Note: the PDK is modified. The flow below ran on ASAP7 with modified .lib files, in which the cells' delays, pin capacitances and power were randomly rescaled. The results are therefore not those of the original ASAP7. The other PDK files (.lef, .gds, wire RC) are unchanged.

$ cat src/rtl/alu_cmd_sched_pkg.sv
// Shared definitions for the ALU command scheduler:
// opcodes, ALU width and command-word field layout.
package alu_cmd_sched_pkg;

  localparam int ALU_W = 8;

  localparam logic [2:0] OP_ADD = 3'b000;
  localparam logic [2:0] OP_SUB = 3'b001;
  localparam logic [2:0] OP_AND = 3'b010;
  localparam logic [2:0] OP_OR  = 3'b011;
  localparam logic [2:0] OP_XOR = 3'b100;
  localparam logic [2:0] OP_NOR = 3'b101;
  localparam logic [2:0] OP_SHR = 3'b110;
  localparam logic [2:0] OP_SHL = 3'b111;

  // Command word is {use_acc, op, a, b}, b in the low bits.
  function automatic int cmd_w(input int w);
    return 2 * w + 4;
  endfunction

  function automatic int cmd_a_lsb(input int w);
    return w;
  endfunction

  function automatic int cmd_op_lsb(input int w);
    return 2 * w;
  endfunction

  function automatic int cmd_acc_bit(input int w);
    return 2 * w + 3;
  endfunction

  localparam int CMD_W = 2 * ALU_W + 4;

endpackage

$ cat src/rtl/alu_cmd_fifo.sv
// Command FIFO: circular buffer with occupancy count,
// head entry always visible on head_o.
module alu_cmd_fifo #(
  parameter int DEPTH = 4,
  parameter int DW    = 20
) (
  input  logic                     clk,
  input  logic                     rst,
  input  logic                     push_i,
  input  logic                     pop_i,
  input  logic [DW-1:0]            din_i,
  output logic                     full_o,
  output logic                     empty_o,
  output logic [$clog2(DEPTH):0]   count_o,
  output logic [DW-1:0]            head_o
);

  localparam int AW = $clog2(DEPTH);
  localparam logic [AW:0] FULL_N = (AW+1)'(DEPTH);

  logic [DW-1:0] mem_q [DEPTH];
  logic [AW-1:0] wr_q, rd_q;
  logic [AW:0]   cnt_q;
  logic          push_e, pop_e;

  assign full_o  = (cnt_q == FULL_N);
  assign empty_o = (cnt_q == '0);
  assign count_o = cnt_q;
  assign head_o  = mem_q[rd_q];
  assign push_e  = push_i && !full_o;
  assign pop_e   = pop_i && !empty_o;

  // Pointer and occupancy bookkeeping.
  always_ff @(posedge clk) begin
    if (rst) begin
      wr_q  <= '0;
      rd_q  <= '0;
      cnt_q <= '0;
    end else begin
      if (push_e) wr_q <= wr_q + AW'(1);
      if (pop_e)  rd_q <= rd_q + AW'(1);
      cnt_q <= cnt_q + (AW+1)'(push_e) - (AW+1)'(pop_e);
    end
  end

  // Storage array; contents need no reset.
  always_ff @(posedge clk) begin
    if (push_e) mem_q[wr_q] <= din_i;
  end

endmodule

$ cat src/rtl/alu_cmd_sched.sv
// ALU command scheduler: buffers commands, drives the
// external ALU from the FIFO head, registers its result.
module alu_cmd_sched
  import alu_cmd_sched_pkg::*;
#(
  parameter int DEPTH = 4,
  parameter int WIDTH = ALU_W
) (
  input  logic                   clk,
  input  logic                   rst,
  input  logic                   cmd_valid,
  output logic                   cmd_ready,
  input  logic [2:0]             cmd_op,
  input  logic [WIDTH-1:0]       cmd_a,
  input  logic [WIDTH-1:0]       cmd_b,
  input  logic                   cmd_use_acc,
  output logic [WIDTH-1:0]       alu_a,
  output logic [WIDTH-1:0]       alu_b,
  output logic [2:0]             alu_sel,
  input  logic [WIDTH-1:0]       alu_out,
  input  logic                   alu_carry,
  output logic                   res_valid,
  input  logic                   res_ready,
  output logic [WIDTH-1:0]       res_data,
  output logic                   res_carry,
  output logic [WIDTH-1:0]       acc,
  output logic [$clog2(DEPTH):0] fifo_count,
  output logic                   busy
);

  localparam int EW   = cmd_w(WIDTH);
  localparam int AL   = cmd_a_lsb(WIDTH);
  localparam int OPL  = cmd_op_lsb(WIDTH);
  localparam int ACCB = cmd_acc_bit(WIDTH);

  logic [EW-1:0]    din, head;
  logic             full, empty, push, issue;
  logic             res_valid_q, res_carry_q;
  logic [WIDTH-1:0] res_data_q, acc_q;

  assign din       = {cmd_use_acc, cmd_op, cmd_a, cmd_b};
  assign cmd_ready = !full;
  assign push      = cmd_valid && !full;
  assign issue     = !empty && (!res_valid_q || res_ready);

  alu_cmd_fifo #(
    .DEPTH (DEPTH),
    .DW    (EW)
  ) u_fifo (
    .clk     (clk),
    .rst     (rst),
    .push_i  (push),
    .pop_i   (issue),
    .din_i   (din),
    .full_o  (full),
    .empty_o (empty),
    .count_o (fifo_count),
    .head_o  (head)
  );

  // Present the head command to the ALU; zeros when empty.
  always_comb begin
    alu_a   = '0;
    alu_b   = '0;
    alu_sel = OP_ADD;
    if (!empty) begin
      alu_sel = head[OPL +: 3];
      alu_b   = head[0 +: WIDTH];
      alu_a   = head[ACCB] ? acc_q : head[AL +: WIDTH];
    end
  end

  // Output stage and accumulator capture on issue.
  always_ff @(posedge clk) begin
    if (rst) begin
      res_valid_q <= 1'b0;
      res_data_q  <= '0;
      res_carry_q <= 1'b0;
      acc_q       <= '0;
    end else if (issue) begin
      res_valid_q <= 1'b1;
      res_data_q  <= alu_out;
      res_carry_q <= alu_carry;
      acc_q       <= alu_out;
    end else if (res_ready) begin
      res_valid_q <= 1'b0;
    end
  end

  assign res_valid = res_valid_q;
  assign res_data  = res_data_q;
  assign res_carry = res_carry_q;
  assign acc       = acc_q;
  assign busy      = !empty || res_valid_q;

endmodule
$ cat config.mk
export PLATFORM = asap7
export DESIGN_NAME = alu_cmd_sched
export DESIGN_NICKNAME = d
export VERILOG_FILES = /design/src/rtl/alu_cmd_sched_pkg.sv /design/src/rtl/alu_cmd_fifo.sv /design/src/rtl/alu_cmd_sched.sv
export SDC_FILE = /design/constraint.sdc
export NUM_CORES = 1
export LEC_CHECK = 0
export ABC_AREA = 1
export ABC_CLOCK_PERIOD_IN_PS = 380
export BUFFER_PORTS_ARGS = -buffer_cell BUFx2_ASAP7_75t_R
export CORE_UTILIZATION = 60
export CORNER = WC
export CTS_CLUSTER_SIZE = 16
export DETAILED_ROUTE_END_ITERATION = 12
export PLACE_DENSITY = 0.83
export SYNTH_ARGS = -nofsm -noshare
export SYNTH_HDL_FRONTEND = slang
export SYNTH_SLANG_ARGS = --single-unit
export WC_NLDM_LIB_FILES = /design/modified/asap7sc7p5t_AO_RVT_SS_nldm_211120.lib /design/modified/asap7sc7p5t_INVBUF_RVT_SS_nldm_220122.lib /design/modified/asap7sc7p5t_OA_RVT_SS_nldm_211120.lib /design/modified/asap7sc7p5t_SIMPLE_RVT_SS_nldm_211120.lib /design/modified/asap7sc7p5t_SEQ_RVT_SS_nldm_220123.lib
$ cat constraint.sdc
# times in ps, capacitances in fF
create_clock -name clk -period 380 [get_ports clk]
set_input_delay 19 -clock clk [delete_from_list [all_inputs] [get_ports clk]]
set_output_delay 19 -clock clk [all_outputs]
set_load 5 [all_outputs]
$ cat asap7_excerpts/config.mk
# Excerpt of asap7/config.mk
# A value set with ?= is a default, which the design's own settings replace.
export DONT_USE_CELLS          = *x1p*_ASAP7* *xp*_ASAP7*
export DONT_USE_CELLS          += SDF* ICG*
export IO_PLACER_H             ?= M4
export IO_PLACER_V             ?= M5
export MIN_ROUTING_LAYER       ?= M2
export MIN_CLK_ROUTING_LAYER   ?= M4
export MAX_ROUTING_LAYER       ?= M7
$ cat asap7_excerpts/tech.lef
# Excerpt of asap7/lef/asap7_tech_1x_201209.lef
LAYER M2
  TYPE ROUTING ;
  DIRECTION HORIZONTAL ;
  WIDTH 0.018 ;
  PITCH 0.045 0.036 ;
END M2
LAYER M3
  TYPE ROUTING ;
  DIRECTION VERTICAL ;
  PITCH 0.036 ;
  WIDTH 0.018 ;
END M3
LAYER M4
  TYPE ROUTING ;
  DIRECTION HORIZONTAL ;
  PITCH 0.048 ;
  WIDTH 0.024 ;
END M4
LAYER M5
  TYPE ROUTING ;
  DIRECTION VERTICAL ;
  PITCH 0.048 ;
  WIDTH 0.024 ;
END M5
LAYER M6
  TYPE ROUTING ;
  DIRECTION HORIZONTAL ;
  PITCH 0.064 ;
  WIDTH 0.032 ;
END M6
LAYER M7
  TYPE ROUTING ;
  DIRECTION VERTICAL ;
  PITCH 0.064 ;
  WIDTH 0.032 ;
  TYPE ROUTING ;
  DIRECTION VERTICAL ;
END M7
# Excerpt of asap7/lef/asap7sc7p5t_28_R_1x_220121a.lef
SITE asap7sc7p5t
  CLASS CORE ;
  SIZE 0.054 BY 0.270 ;
END asap7sc7p5t
$ cat asap7_excerpts/setRC.tcl
# Excerpt of asap7/setRC.tcl
# kohm/um and fF/um, for estimates until the routed wires are extracted.
set_layer_rc -layer M2 -resistance 4.62311E-02 -capacitance 1.84542E-01
set_layer_rc -layer M3 -resistance 3.63251E-02 -capacitance 1.53955E-01
set_layer_rc -layer M4 -resistance 2.03083E-02 -capacitance 1.89434E-01
set_layer_rc -layer M5 -resistance 1.93005E-02 -capacitance 1.71593E-01
set_layer_rc -layer M6 -resistance 1.18619E-02 -capacitance 1.76146E-01
set_layer_rc -layer M7 -resistance 1.25311E-02 -capacitance 1.47030E-01
set_wire_rc -signal -resistance 3.23151E-02 -capacitance 1.73323E-01
set_wire_rc -clock -resistance 5.13971E-02 -capacitance 1.44549E-01
$ cat asap7_excerpts/modified/cells.lib
/* modified .lib (not the original values) */
/* An excerpt, not the whole library; the values are the modified ones that the flow read. It holds,
   for a selection of cell families, the type with the most total area after synthesis of the first
   run. Some cells of the worst setup path after synthesis of the first run are included. Delay
   tables are given for some arcs of that path, cut to the rows and columns near its slews and
   loads. Where several tables fit an arc's edges, the slowest sets its delay; tables that set no
   delay on this path are left out. Further tables are examples, with their first few index points
   only. All files have the units and conditions of the first. Everything else is left out. */
/* /design/modified/asap7sc7p5t_AO_RVT_SS_nldm_211120.lib (modified) */
library (asap7sc7p5t_AO_RVT_SS_nldm_211120) {
  delay_model : table_lookup;
  capacitive_load_unit (1,ff);
  leakage_power_unit : "1pW";
  time_unit : "1ps";
  voltage_unit : "1V";
  input_threshold_pct_fall : 50;
  input_threshold_pct_rise : 50;
  nom_voltage : 0.63;
  output_threshold_pct_fall : 50;
  output_threshold_pct_rise : 50;
  slew_lower_threshold_pct_fall : 10;
  slew_lower_threshold_pct_rise : 10;
  slew_upper_threshold_pct_fall : 90;
  slew_upper_threshold_pct_rise : 90;
  lu_table_template (delay_template_7x7_x1) {
    variable_1 : input_net_transition;
    variable_2 : total_output_net_capacitance;
  }
  power_lut_template (power_template_7x7_x1) {
    variable_1 : input_transition_time;
    variable_2 : total_output_net_capacitance;
  }
  cell (AOI21x1_ASAP7_75t_R) {
    area : 0.11664;
    leakage_power () {
      value : 1790.68;
    }
    pin (Y) {
      direction : output;
      function : "(!A1 * !B) + (!A2 * !B)";
      timing () {
        related_pin : "B";
        timing_sense : negative_unate;
        timing_type : combinational;
        when : "(A1 * !A2)";
        cell_rise (delay_template_7x7_x1) {
          index_1 ("10, 20, 40");
          index_2 ("0.36, 0.72");
          values ( \
            "10.8063, 12.6938", \
            "13.1411, 14.999", \
            "16.486, 18.9381" \
          );
        }
      }
      internal_power () {
        related_pin : "B";
        when : "(!A1 * !A2)";
        rise_power (power_template_7x7_x1) {
          index_1 ("5, 10, 20");
          index_2 ("0.36, 0.72, 1.44");
          values ( \
            "0.248808, 0.251855, 0.254819", \
            "0.244521, 0.246136, 0.25033", \
            "0.239572, 0.241163, 0.243015" \
          );
        }
      }
    }
    pin (A1) {
      direction : input;
      capacitance : 0.864738;
    }
    pin (A2) {
      direction : input;
      capacitance : 0.743696;
    }
    pin (B) {
      direction : input;
      capacitance : 0.895734;
    }
  }
}
/* /design/modified/asap7sc7p5t_INVBUF_RVT_SS_nldm_220122.lib (modified) */
library (asap7sc7p5t_INVBUF_RVT_SS_nldm_211120) {
  lu_table_template (delay_template_7x7_x1) {
    variable_1 : input_net_transition;
    variable_2 : total_output_net_capacitance;
  }
  cell (BUFx2_ASAP7_75t_R) {
    area : 0.0729;
    leakage_power () {
      value : 2187.64;
    }
    pin (Y) {
      direction : output;
      function : "A";
    }
    pin (A) {
      direction : input;
      capacitance : 0.49637;
    }
  }
  cell (BUFx6f_ASAP7_75t_R) {
    area : 0.1458;
    pin (Y) {
      direction : output;
      function : "A";
      timing () {
        related_pin : "A";
        timing_sense : positive_unate;
        timing_type : combinational;
        cell_rise (delay_template_7x7_x1) {
          index_1 ("10, 20, 40");
          index_2 ("2.88, 5.76, 11.52");
          values ( \
            "16.1535, 18.9271, 23.7255", \
            "18.785, 21.4895, 26.2873", \
            "23.5291, 26.2164, 31.0833" \
          );
        }
      }
    }
    pin (A) {
      direction : input;
      capacitance : 1.09686;
    }
  }
  cell (INVx1_ASAP7_75t_R) {
    area : 0.04374;
    leakage_power () {
      value : 523.297;
    }
    pin (Y) {
      direction : output;
      function : "!A";
      timing () {
        related_pin : "A";
        timing_sense : negative_unate;
        timing_type : combinational;
        cell_rise (delay_template_7x7_x1) {
          index_1 ("20, 40");
          index_2 ("1.44, 2.88");
          values ( \
            "13.0187, 19.0551", \
            "17.437, 23.9888" \
          );
        }
      }
    }
    pin (A) {
      direction : input;
      capacitance : 0.54404;
    }
  }
}
/* /design/modified/asap7sc7p5t_OA_RVT_SS_nldm_211120.lib (modified) */
library (asap7sc7p5t_OA_RVT_SS_nldm_211120) {
  lu_table_template (delay_template_7x7_x1) {
    variable_1 : input_net_transition;
    variable_2 : total_output_net_capacitance;
  }
  cell (OAI21x1_ASAP7_75t_R) {
    area : 0.11664;
    leakage_power () {
      value : 1317.35;
    }
    pin (Y) {
      direction : output;
      function : "(!A1 * !A2) + (!B)";
      timing () {
        related_pin : "A1";
        timing_sense : negative_unate;
        timing_type : combinational;
        cell_fall (delay_template_7x7_x1) {
          index_1 ("20, 40, 80");
          index_2 ("0.72, 1.44, 2.88");
          values ( \
            "13.4057, 16.666, 22.6524", \
            "16.6834, 20.5431, 27.3534", \
            "21.4055, 26.4211, 34.7592" \
          );
        }
      }
    }
    pin (A1) {
      direction : input;
      capacitance : 0.791745;
    }
    pin (A2) {
      direction : input;
      capacitance : 0.673263;
    }
    pin (B) {
      direction : input;
      capacitance : 0.899021;
    }
  }
}
/* /design/modified/asap7sc7p5t_SIMPLE_RVT_SS_nldm_211120.lib (modified) */
library (asap7sc7p5t_SIMPLE_RVT_SS_nldm_211120) {
  lu_table_template (delay_template_7x7_x1) {
    variable_1 : input_net_transition;
    variable_2 : total_output_net_capacitance;
  }
  power_lut_template (power_template_7x7_x1) {
    variable_1 : input_transition_time;
    variable_2 : total_output_net_capacitance;
  }
  cell (AND2x2_ASAP7_75t_R) {
    area : 0.08748;
    pin (Y) {
      direction : output;
      function : "(A * B)";
      timing () {
        related_pin : "B";
        timing_sense : positive_unate;
        timing_type : combinational;
        cell_fall (delay_template_7x7_x1) {
          index_1 ("40, 80");
          index_2 ("1.44, 2.88, 5.76");
          values ( \
            "25.7732, 28.6804, 33.6497", \
            "32.7923, 35.9665, 41.1387" \
          );
        }
      }
    }
    pin (A) {
      direction : input;
      capacitance : 0.434071;
    }
    pin (B) {
      direction : input;
      capacitance : 0.475676;
    }
  }
  cell (AND3x1_ASAP7_75t_R) {
    area : 0.08748;
    leakage_power () {
      value : 1764.13;
    }
    pin (Y) {
      direction : output;
      function : "(A * B * C)";
    }
    pin (A) {
      direction : input;
      capacitance : 0.532208;
    }
    pin (B) {
      direction : input;
      capacitance : 0.495799;
    }
    pin (C) {
      direction : input;
      capacitance : 0.495033;
    }
  }
  cell (FAx1_ASAP7_75t_R) {
    area : 0.20412;
    leakage_power () {
      value : 2356.74;
    }
    pin (CON) {
      direction : output;
      function : "(!A * !B) + (!A * !CI) + (!B * !CI)";
      timing () {
        related_pin : "CI";
        timing_sense : negative_unate;
        timing_type : combinational;
        when : "(A * !B)";
        cell_fall (delay_template_7x7_x1) {
          index_1 ("20, 40");
          index_2 ("0.72, 1.44");
          values ( \
            "18.1633, 22.8977", \
            "23.1263, 27.9287" \
          );
        }
      }
    }
    pin (SN) {
      direction : output;
      function : "(A * B * !CI) + (A * !B * CI) + (!A * B * CI) + (!A * !B * !CI)";
    }
    pin (A) {
      direction : input;
      capacitance : 1.24425;
    }
    pin (B) {
      direction : input;
      capacitance : 1.36143;
    }
    pin (CI) {
      direction : input;
      capacitance : 1.03311;
    }
  }
  cell (NAND2x1_ASAP7_75t_R) {
    area : 0.08748;
    leakage_power () {
      value : 764.925;
    }
    pin (Y) {
      direction : output;
      function : "(!A) + (!B)";
      timing () {
        related_pin : "A";
        timing_sense : negative_unate;
        timing_type : combinational;
        cell_rise (delay_template_7x7_x1) {
          index_1 ("5, 10, 20");
          index_2 ("0.72, 1.44, 2.88");
          values ( \
            "14.4924, 19.0877, 28.0847", \
            "16.0842, 20.719, 29.7534", \
            "19.5093, 24.116, 33.1506" \
          );
        }
      }
    }
    pin (A) {
      direction : input;
      capacitance : 0.739919;
    }
    pin (B) {
      direction : input;
      capacitance : 0.739555;
    }
  }
  cell (NOR2x1_ASAP7_75t_R) {
    area : 0.08748;
    leakage_power () {
      value : 797.993;
    }
    pin (Y) {
      direction : output;
      function : "(!A * !B)";
      timing () {
        related_pin : "A";
        timing_sense : negative_unate;
        timing_type : combinational;
        cell_rise (delay_template_7x7_x1) {
          index_1 ("10, 20");
          index_2 ("0.72, 1.44, 2.88");
          values ( \
            "9.34608, 12.1568, 17.6987", \
            "11.0413, 13.8731, 19.4487" \
          );
        }
      }
      internal_power () {
        related_pin : "B";
        rise_power (power_template_7x7_x1) {
          index_1 ("5, 10");
          index_2 ("0.72, 1.44, 2.88");
          values ( \
            "0.196969, 0.199836, 0.20141", \
            "0.191688, 0.195127, 0.198003" \
          );
        }
      }
    }
    pin (A) {
      direction : input;
      capacitance : 0.789772;
    }
    pin (B) {
      direction : input;
      capacitance : 0.802749;
    }
  }
  cell (OR2x2_ASAP7_75t_R) {
    area : 0.08748;
    leakage_power () {
      value : 1199.91;
    }
    pin (Y) {
      direction : output;
      function : "(A) + (B)";
      timing () {
        related_pin : "A";
        timing_sense : positive_unate;
        timing_type : combinational;
        cell_rise (delay_template_7x7_x1) {
          index_1 ("5, 10");
          index_2 ("1.44, 2.88, 5.76");
          values ( \
            "16.4329, 19.7755, 25.8254", \
            "17.6192, 20.9586, 27.0275" \
          );
        }
      }
    }
    pin (A) {
      direction : input;
      capacitance : 0.402079;
    }
    pin (B) {
      direction : input;
      capacitance : 0.413798;
    }
  }
  cell (XOR2x2_ASAP7_75t_R) {
    area : 0.16038;
    leakage_power () {
      value : 2238.24;
    }
    pin (Y) {
      direction : output;
      function : "(A * !B) + (!A * B)";
      timing () {
        related_pin : "A";
        timing_sense : positive_unate;
        timing_type : combinational;
        when : "!B";
        cell_rise (delay_template_7x7_x1) {
          index_1 ("5, 10, 20");
          index_2 ("1.44, 2.88, 5.76");
          values ( \
            "20.7338, 24.5661, 31.1692", \
            "21.6481, 25.4722, 32.0706", \
            "23.223, 27.047, 33.6348" \
          );
        }
      }
    }
    pin (A) {
      direction : input;
      capacitance : 0.771002;
    }
    pin (B) {
      direction : input;
      capacitance : 0.820052;
    }
  }
}
/* /design/modified/asap7sc7p5t_SEQ_RVT_SS_nldm_220123.lib (modified) */
library (asap7sc7p5t_SEQ_RVT_SS_nldm_220123) {
  lu_table_template (delay_template_7x7) {
    variable_1 : input_net_transition;
    variable_2 : total_output_net_capacitance;
  }
  power_lut_template (passive_power_template_7x1) {
    variable_1 : input_transition_time;
  }
  cell (DFFHQNx1_ASAP7_75t_R) {
    area : 0.2916;
    leakage_power () {
      value : 1888.94;
    }
    pin (QN) {
      direction : output;
      function : "IQN";
      timing () {
        related_pin : "CLK";
        timing_sense : non_unate;
        timing_type : rising_edge;
        cell_fall (delay_template_7x7) {
          index_1 ("5, 10");
          index_2 ("2.88, 5.76");
          values ( \
            "84.9096, 102.807", \
            "86.622, 104.524" \
          );
        }
      }
    }
    pin (CLK) {
      direction : input;
      capacitance : 0.339445;
      internal_power () {
        when : "(!D * !QN)";
        fall_power (passive_power_template_7x1) {
          index_1 ("5, 10");
          values ( \
            "0.731109, 0.727702" \
          );
        }
      }
    }
    pin (D) {
      direction : input;
      capacitance : 0.398792;
    }
    ff (IQN,IQNN) {
      clocked_on : "CLK";
      next_state : "!D";
    }
  }
}
Results with the modified .lib:
; Cells and area after synthesis of the first run, for the excerpt's cell types
[synth_cell_usage]
columns = cell_type, n, area_um2
row1 = DFFHQNx1, 99, 28.868
row2 = AOI21x1, 105, 12.247
row3 = NOR2x1, 115, 10.060
row4 = AND3x1, 83, 7.261
row5 = OR2x2, 64, 5.599
row6 = BUFx2, 66, 4.811
row7 = INVx1, 55, 2.406
row8 = AND2x2, 22, 1.925
row9 = XOR2x2, 3, 0.481
row10 = BUFx6f, 3, 0.437
row11 = FAx1, 1, 0.204
row12 = OAI21x1, 1, 0.117
row13 = NAND2x1, 1, 0.087
row14 = types not in the excerpt (9), 120, 14.434
row15 = all cells, 738, 88.938

; Worst setup path after synthesis of the first run, arc by arc
; OpenSTA, ideal clock, no wires.
[synth_path_start]
path_kind = register to register
launch_clk_at_ps = 0.0
[synth_path_arcs]
columns = cell_type, arc, edge_in_out, input_transition_ps, output_load_fF, cell_delay_ps
row1 = DFFHQNx1, CLK -> QN, rise -> fall, 0.0, 4.41, 92.7
row2 = AND2x2, B -> Y, fall -> fall, 65.0, 1.27, 29.8
row3 = AOI21x1, A2 -> Y, fall -> rise, 10.3, 1.10, 14.4
row4 = BUFx6f, A -> Y, rise -> rise, 21.1, 8.12, 23.7
row5 = BUFx6f, A -> Y, rise -> rise, 18.3, 6.40, 21.6
row6 = INVx1, A -> Y, rise -> fall, 15.4, 2.33, 12.9
row7 = NOR2x1, A -> Y, fall -> rise, 17.2, 2.07, 15.8
row8 = FAx1, CI -> CON, rise -> fall, 21.8, 0.54, 17.4
row9 = INVx1, A -> Y, fall -> rise, 29.5, 1.65, 16.0
row10 = OAI21x1, A1 -> Y, rise -> fall, 20.3, 0.89, 14.2
row11 = AOI21x1, B -> Y, fall -> rise, 16.3, 0.40, 12.5
[synth_capture]
arrival_time_ps = 271.2
required_ps = 353.2
path_slack_ps = 82.0

Results with the modified .lib:
==> results of run 1 <==
## final cells by class
cell class | instances | area [um^2]
repair buffers | 162 | 12.4
multi-input cells | 457 | 46.7
flip-flops and latches | 99 | 28.9
inverters | 57 | 2.52
clock buffers | 11 | 1.06
fillers | 697 | 49.1
clock inverters | 5 | 0.437
well taps | 88 | 2.57
## sequential cells by signal, summed over array words and instances, names as in the netlist, named ones only
name            cells
u_fifo.mem_q       80
u_fifo.count_o      3
u_fifo.wr_q         2
res_carry           1
res_valid           1
acc                 8
u_fifo.rd_q         2
## report_power, final
group / internal (mW) / switching [mW] / total, mW
combinational: 0.435 / 0.487 / 0.923
clock: 0.0472 / 0.0692 / 0.116
sequential: 0.756 / 0.0743 / 0.831
## layer usage
metal / wire length, um / vias to the layer above / GRT usage (%)
M7: 0 / - / 0
M6: 0 / 0 / 0
M5: 52 / 2 / 2.92
M4: 116 / 66 / 2.94
M3: 780 / 282 / 19.8
M2: 542 / 3082 / 20.0
M1: - / 2386 / -
## cells by family after synthesis
family,Yosys count,synth area share [%]
fa+ha+maj,1,0.230
simple gates,314,33.4
compound gates,138,18.0
buf+inv,182,15.2
xor+xnor,4,0.721
flops,99,32.5
## cells in the mapped netlist
library cell	count	share of area, %
NOR2x1	115	11
AOI21x1	105	14
DFFHQNx1	99	32
AND3x1	83	8.2
BUFx2	66	5.4
OR2x2	64	6.3
INVx1	55	2.7
BUFx3	51	5.0
NOR3x1	28	5.0
AND2x2	22	2.2
AO21x1	22	2.2
AOI211x1	9	1.8
BUFx12f	5	1.5
BUFx6f	3	0.49
XOR2x2	3	0.54
INVx2	2	0.13
FAx1	1	0.23
NAND2x1	1	0.098
NOR3x2	1	0.33
OA21x2	1	0.11
OAI21x1	1	0.13
XNOR2x2	1	0.18
## tightest hold or removal path, stage by stage
cell	delay [ps]
BUFx2	16
BUFx2	22
AND3x1	14
OR2x2	19
## cells in the final DEF (no fill, tap or decap), drive strengths merged
cell,instances
OR2,64
AND2,22
OA21,1
FA,1
OAI21,1
NOR3,29
XNOR2,1
AND3,83
NAND2,1
INV,62
XOR2,3
NOR2,115
AOI211,9
BUF,173
DFFHQN,99
AO21,22
AOI21,105
## repair_timing
item / CTS / global route
pin swaps: 0 / 0
endpoints found under the setup margin: 8 / 8
cloned: 0 / 0
hold buffers: 61 / 10
hold endpoints to repair: 98 / 22
resized for setup: 1 / 1
setup buffers: 0 / 1
## path summary, 6_finish.rpt
path                            cells past startpoint                             to  slack (ps)                          start
worst min-delay path                                4   u_fifo.mem_q[0][5]$_DFFE_PP_           3                       cmd_b[5]
worst max-delay path                                9                       alu_a[1]          21                      flip-flop
worst min register to register                      3  u_fifo.mem_q[1][10]$_DFFE_PP_          73  u_fifo.mem_q[1][10]$_DFFE_PP_
worst max register to register                      5   u_fifo.mem_q[2][5]$_DFFE_PP_          71   u_fifo.count_o[0]$_SDFF_PP0_
## metrics by stage
step / worst slack, ps / utilization [%] / cells
after CTS: 12.9 / 65.2 / 868
after floorplan: 82.0 / - / 738
after global routing: 9.44 / 65.8 / 879
after detailed placement: 71.1 / 61.0 / 791
after global placement: 78.5 / 61.0 / 791
final: 21.3 / 65.8 / 879
==> impl_summary.log, run 1 <==
[metrics] series of cell instances along the critical path: BUFx3 > BUFx3 > AND2x2 > NOR3x1 > NOR2x1 > NOR2x1 > NOR2x1 > NOR2x1 > BUFx2
[metrics] detailed-route via count: about 5800
[metrics] row count: 44
[metrics] vias in the first global route: 5496
[metrics] critical path's largest stage delay: approximately 93 ps
[metrics] maximum number of pins on one net before global-route repair: between 40 and 50
[metrics] FF+latch count, synth: between 90 and 100
[metrics] CTS tree: done
[metrics] total detailed-routing wirelength: around 1500 um
[metrics] count of pins on the block boundary: 75
[metrics] placed wire-length estimate after detailed placement: 1000 um
[metrics] first-pass GRT wire length: 2450 um
[metrics] worst min-delay path category: primary input to flip-flop
[metrics] share of cells above drive strength 1: a little over a third
[metrics] average wire length per cell after detail routing: 1.70 um
[metrics] count of buffering cells on the critical path with inverters included: 3
[metrics] per-cell via count in the routed design: ~6.6
[metrics] total CTS buffers: 9
[metrics] Mapped Cells: 738
[metrics] total congestion overflow after global routing: 0
[metrics] count of unresolved DRC violations after routing: 0
[metrics] static power due to leakage: 880 nW
[metrics] overall die area: 201 um^2
[metrics] initial cell density of the core: 61.9%
[metrics] overall routing resource usage: 9.42%
[metrics] Sinks on Clock Net: about 100
[metrics] Final Critical Period: 359 ps
[metrics] final count of negative-setup-slack endpoints: 0
[metrics] final weighted congestion in routability-driven placement: around 0.54
[metrics] maximum frequency from static timing analysis: approximately 2800 MHz
[metrics] Mapped Area: 88.9 um^2
[metrics] master cell of the clock root buffer: BUFx4
[metrics] kind of cell with the highest combined delay on the critical path: buffers and inverters
[metrics] vertical die dimension: 14.2 um
[metrics] Worst Hold Margin: 3.33 ps
[metrics] Yosys warning total: 1
[metrics] per-instance average area after synthesis: 0.121 um^2
[metrics] number of nets still failing antenna checks after routing: 0
[metrics] worst path required time: ~360 ps
[metrics] critical path class: flip-flop to output port
[metrics] area of the core: roughly 140 um^2
[metrics] final hold violation count: 0
[metrics] maximum level of the CTS H-tree: 3
[metrics] Nets: ~800
[metrics] design area: 94.6 um^2
[metrics] Placed Area: approximately 88 um^2
[metrics] Max clock buf depth: 2
[metrics] total power: 1.87 mW
[metrics] number of DRC markers in iteration 0: between 100 and 150
[metrics] worst IR drop on VDD: about 4.9 mV
[metrics] slowest stage cell on the critical path: DFFHQNx2
[metrics] setup_tns: 0 ps
[metrics] number of antenna cells inserted: 0
[metrics] clock-pin slew of the registers on the worst-case setup and hold paths: 28 ps
[metrics] most frequent CP cell: NOR2x1
[metrics] Slew headroom: around 45%
[metrics] Max FO, Critical Path: 24
[metrics] setup repair after global routing missed its margin: no
[metrics] signed area change from the synthesized netlist to the final layout: 6.36%
[metrics] worst-margin pin slew: between 150 and 200 ps
[metrics] worst clock skew on the final layout: roughly 4.6 ps
[metrics] CP Launch Type: flip-flop
[metrics] post-synthesis net count: around 770
[metrics] status: finished, final reports clean
[metrics] count of port buffers added during placement: 74
[metrics] sort of element at the end of the critical path: output port
[metrics] data arrival at the endpoint of the critical path: 340 ps
[metrics] Max-Cap Viols: 0
[metrics] horizontal extent of the die: approximately 14 um
[metrics] post-synthesis cell type count: 22
[metrics] Final Max Tran Viols: 0
[metrics] length of the first detailed-routing pass in iterations: 3
[metrics] clock insertion delay at the later pin of the skew report: 66 ps
[metrics] sequential-to-total area share from yosys stat: approximately 32%
[metrics] total power divided by cell area: ~20000 nW/um^2
[metrics] post-route clock period utilization: a little over nine tenths
Power figures use the tool's default switching activity.
==> run 2: changes to the inputs <==
Settings changed: CORE_ASPECT_RATIO set to 1.4.
Results with the modified .lib:
==> run 2 against run 1 <==
  * Utilization fell by 0.93 points
  * Worst setup slack got worse by 0.51 ps
  * Final area is 0.72% higher
  * Global-route usage is 0.28 points higher
  * Combinational power is essentially flat
  * Die area is 0.35% higher
  * Non-clock buffer count increased by 1
  * Critical path type unchanged
==> impl_summary.log, run 2 (synthesized netlist as in run 1, its figures left out) <==
[metrics] number of antenna cells inserted: 0 (unchanged)
[metrics] Max FO, Critical Path: 20 (-17%)
[metrics] total congestion overflow after global routing: 0 (unchanged)
[metrics] post-CTS repair timing setup buffer count: 0 (unchanged)
[metrics] most flop-heavy register: u_fifo.mem_q
[metrics] sort of element at the end of the critical path: output port
[metrics] slowest stage cell on the critical path: DFFHQNx1
[metrics] worst clock skew on the final layout: 5.22 ps (+0.644 ps)
[metrics] series of cell instances along the critical path: BUFx3 > NOR3x2 > NOR2x1 > NOR2x1 > NOR2x1 > NOR2x1 > BUFx2
[metrics] status: finished, final reports clean
[metrics] commonest non-fill, non-tap cells in the layout: BUFx2, NOR2x1, AOI21x1
[metrics] clock-pin slew of the registers on the worst-case setup and hold paths: 30 ps (+2 ps)
[metrics] initial cell density of the core: 60.6% (-1.3 points)
[metrics] Slew headroom: 45.3% (+0.047 points)
[metrics] Sinks on Clock Net: 99 (unchanged)
[metrics] Reg2Reg Launch Point: u_fifo.count_o[1]$_SDFF_PP0_
[metrics] Final Critical Period: 359 ps (+0.507 ps)
[metrics] clock insertion delay at the later pin of the skew report: 66 ps (about the same)
[metrics] vias in the first global route: 5587 (+1.7%)
[metrics] per-cell via count in the routed design: 6.35 (-4.1%)
[metrics] worst-margin pin slew: 175 ps (-0.151 ps)
[metrics] final weighted congestion in routability-driven placement: 0.540 (+0.78%)
[metrics] signed area change from the synthesized netlist to the final layout: 7.13%
[metrics] number of DRC markers in iteration 0: 92 (-28%)
[metrics] master cell of the clock root buffer: BUFx4
[metrics] critical path's largest stage delay: 78 ps (-15 ps)
[metrics] count of unresolved DRC violations after routing: 0 (unchanged)
[metrics] total CTS buffers: 9 (unchanged)
[metrics] number of nets still failing antenna checks after routing: 0 (unchanged)
[metrics] total power divided by cell area: 19700 nW/um^2 (-0.17%)
[metrics] count of buffering cells on the critical path with inverters included: 2 (-1)
[metrics] worst path required time: 361 ps (about the same)
[metrics] FF-to-FF setup slack: 75 ps (+3 ps)
[metrics] vertical die dimension: 16.4 um (+16%)
[metrics] static power due to leakage: 881 nW (+0.19%)
[metrics] horizontal extent of the die: 12.3 um (-13%)
[metrics] capture instance of the worst register-to-register path: u_fifo.mem_q[2][11]$_DFFE_PP_
[metrics] post-route clock period utilization: 94.5% (+0.13 points)
[metrics] count of port buffers added during placement: 74 (unchanged)
[metrics] first-pass GRT wire length: 2550 um (+4.0%)
[metrics] Max clock buf depth: 2 (unchanged)
[metrics] setup_tns: 0 ps (unchanged)
[metrics] overall die area: 202 um^2 (+0.35%)
[metrics] maximum frequency from static timing analysis: 2780 MHz (-0.14%)
[metrics] data arrival at the endpoint of the critical path: 340 ps (about the same)
[metrics] Final Max Tran Viols: 0 (unchanged)
[metrics] WP depth: 7 (-2)
[metrics] total detailed-routing wirelength: 1540 um (+3.1%)
[metrics] kind of cell with the highest combined delay on the critical path: simple AND/OR/NAND/NOR gates
[metrics] CP Launch Type: flip-flop
[metrics] area of the core: 147 um^2 (+2.2%)
[metrics] final count of negative-setup-slack endpoints: 0 (unchanged)
[metrics] final hold violation count: 0 (unchanged)
[metrics] maximum number of pins on one net before global-route repair: 55 (+12%)
[metrics] Max-Cap Viols: 0 (unchanged)
[metrics] share of cells above drive strength 1: 34.7% (-0.044 points)
[metrics] maximum level of the CTS H-tree: 3 (unchanged)
[metrics] worst min-delay path category: primary input to flip-flop
[metrics] Placed Area: 88.0 um^2 (+0.43%)
[metrics] CTS tree: done
[metrics] most frequent CP cell: NOR2x1
[metrics] count of pins on the block boundary: 75 (unchanged)
[metrics] critical path endpoint: alu_a[7]
[metrics] critical path class: flip-flop to output port
[metrics] most common cell after layout, fill and taps aside: BUFx2
[metrics] detailed-route via count: 5703 (-2.0%)
[metrics] length of the first detailed-routing pass in iterations: 6 (+3)
[metrics] Largest register FFs: 80 (unchanged)
[metrics] average wire length per cell after detail routing: 1.71 um (+0.90%)
[metrics] placed wire-length estimate after detailed placement: 1050 um (+4.8%)
[metrics] overall routing resource usage: 9.70% (+0.28 points)
[metrics] row count: 53 (+20%)
[metrics] setup repair after global routing missed its margin: no
[metrics] worst IR drop on VDD: 8.19 mV (+66%)
[metrics] Nets: 821 (+0.12%)
[metrics] design area: 95.3 um^2 (+0.72%)
[metrics] cell count of the worst reg-to-reg path: 6 (+1)
run 2: cell types whose count changed in the layout (fill, tap and decap cells not counted):
| cell | delta |
|---|---|
| BUFx2 | +1 |
| BUFx3 | -2 |
| BUFx8 | +1 |
| INVx3 | -1 |
| INVx5 | +1 |
| INVx6 | +1 |
| NOR2x1 | +1 |
| NOR2x2 | -1 |
run 2: cell type report:
class	count	area [um^2]
well taps	106	3.09
clock inverters	6	0.583
multi-input cells	457	46.7
clock buffers	10	1.09
inverters	57	2.52
fillers	724	51.5
flip-flops and latches	99	28.9
repair buffers	163	12.5
run 2: worst min-delay path by stage:
stage	startpoint	to	slack [ps]	cells after the start
after floorplan	alu_out[0]	acc[0]$_SDFFE_PP0P_	23	2
after global placement	alu_out[6]	acc[6]$_SDFFE_PP0P_	42	3
after detailed placement	alu_out[3]	acc[3]$_SDFFE_PP0P_	42	3
after CTS	cmd_a[7]	u_fifo.mem_q[2][15]$_DFFE_PP_	0.2	4
after global routing	cmd_a[3]	u_fifo.mem_q[2][11]$_DFFE_PP_	0.1	4
final	cmd_a[2]	u_fifo.mem_q[1][10]$_DFFE_PP_	2	5
run 2: metal layers:
layer	GRT usage (%)	up-vias	share of wire, %	routed length (um)
M4	2.43	67	7.9	122
M1	-	2388	-	-
M3	21.8	260	55	851
M5	3.22	0	3.9	60
M6	0	0	0	0
M7	0	-	0	0
M2	19.4	2988	33	502
run 2: worst min-delay path, stage by stage:
cell    delay, ps
BUFx2          17
BUFx2          20
INVx1           8
AND3x1         21
NOR2x1          6
run 2: power by group:
| group | leakage [nW] | internal [mW] | switching [mW] |
|---|---|---|---|
| clock | 28.4 | 0.0534 | 0.0750 |
| sequential | 182 | 0.756 | 0.0770 |
| combinational | 671 | 0.433 | 0.486 |
| total | 881 | 1.24 | 0.638 |
run 2: timing repair:
action                                  CTS  global route
cloned                                    0             0
endpoints found under the setup margin   10            10
hold buffers                             64            10
endpoints found under the hold margin    98            23
resized for setup                         3             2
pin swaps                                 0             0
run 2: per-stage QoR:
stage,utilization (%),hold slack (ps),setup WS [ps],std cells,total power [mW]
4_1_cts,64.4,0.205,7.07,888,1.89
2_1_floorplan,-,23.4,82.0,738,1.75
5_1_grt,64.9,0.146,5.72,898,1.94
6_report,64.9,2.38,20.8,898,1.88
3_3_place_gp,60.0,42.3,68.1,808,1.73
3_5_place_dp,60.0,42.5,66.6,808,1.75
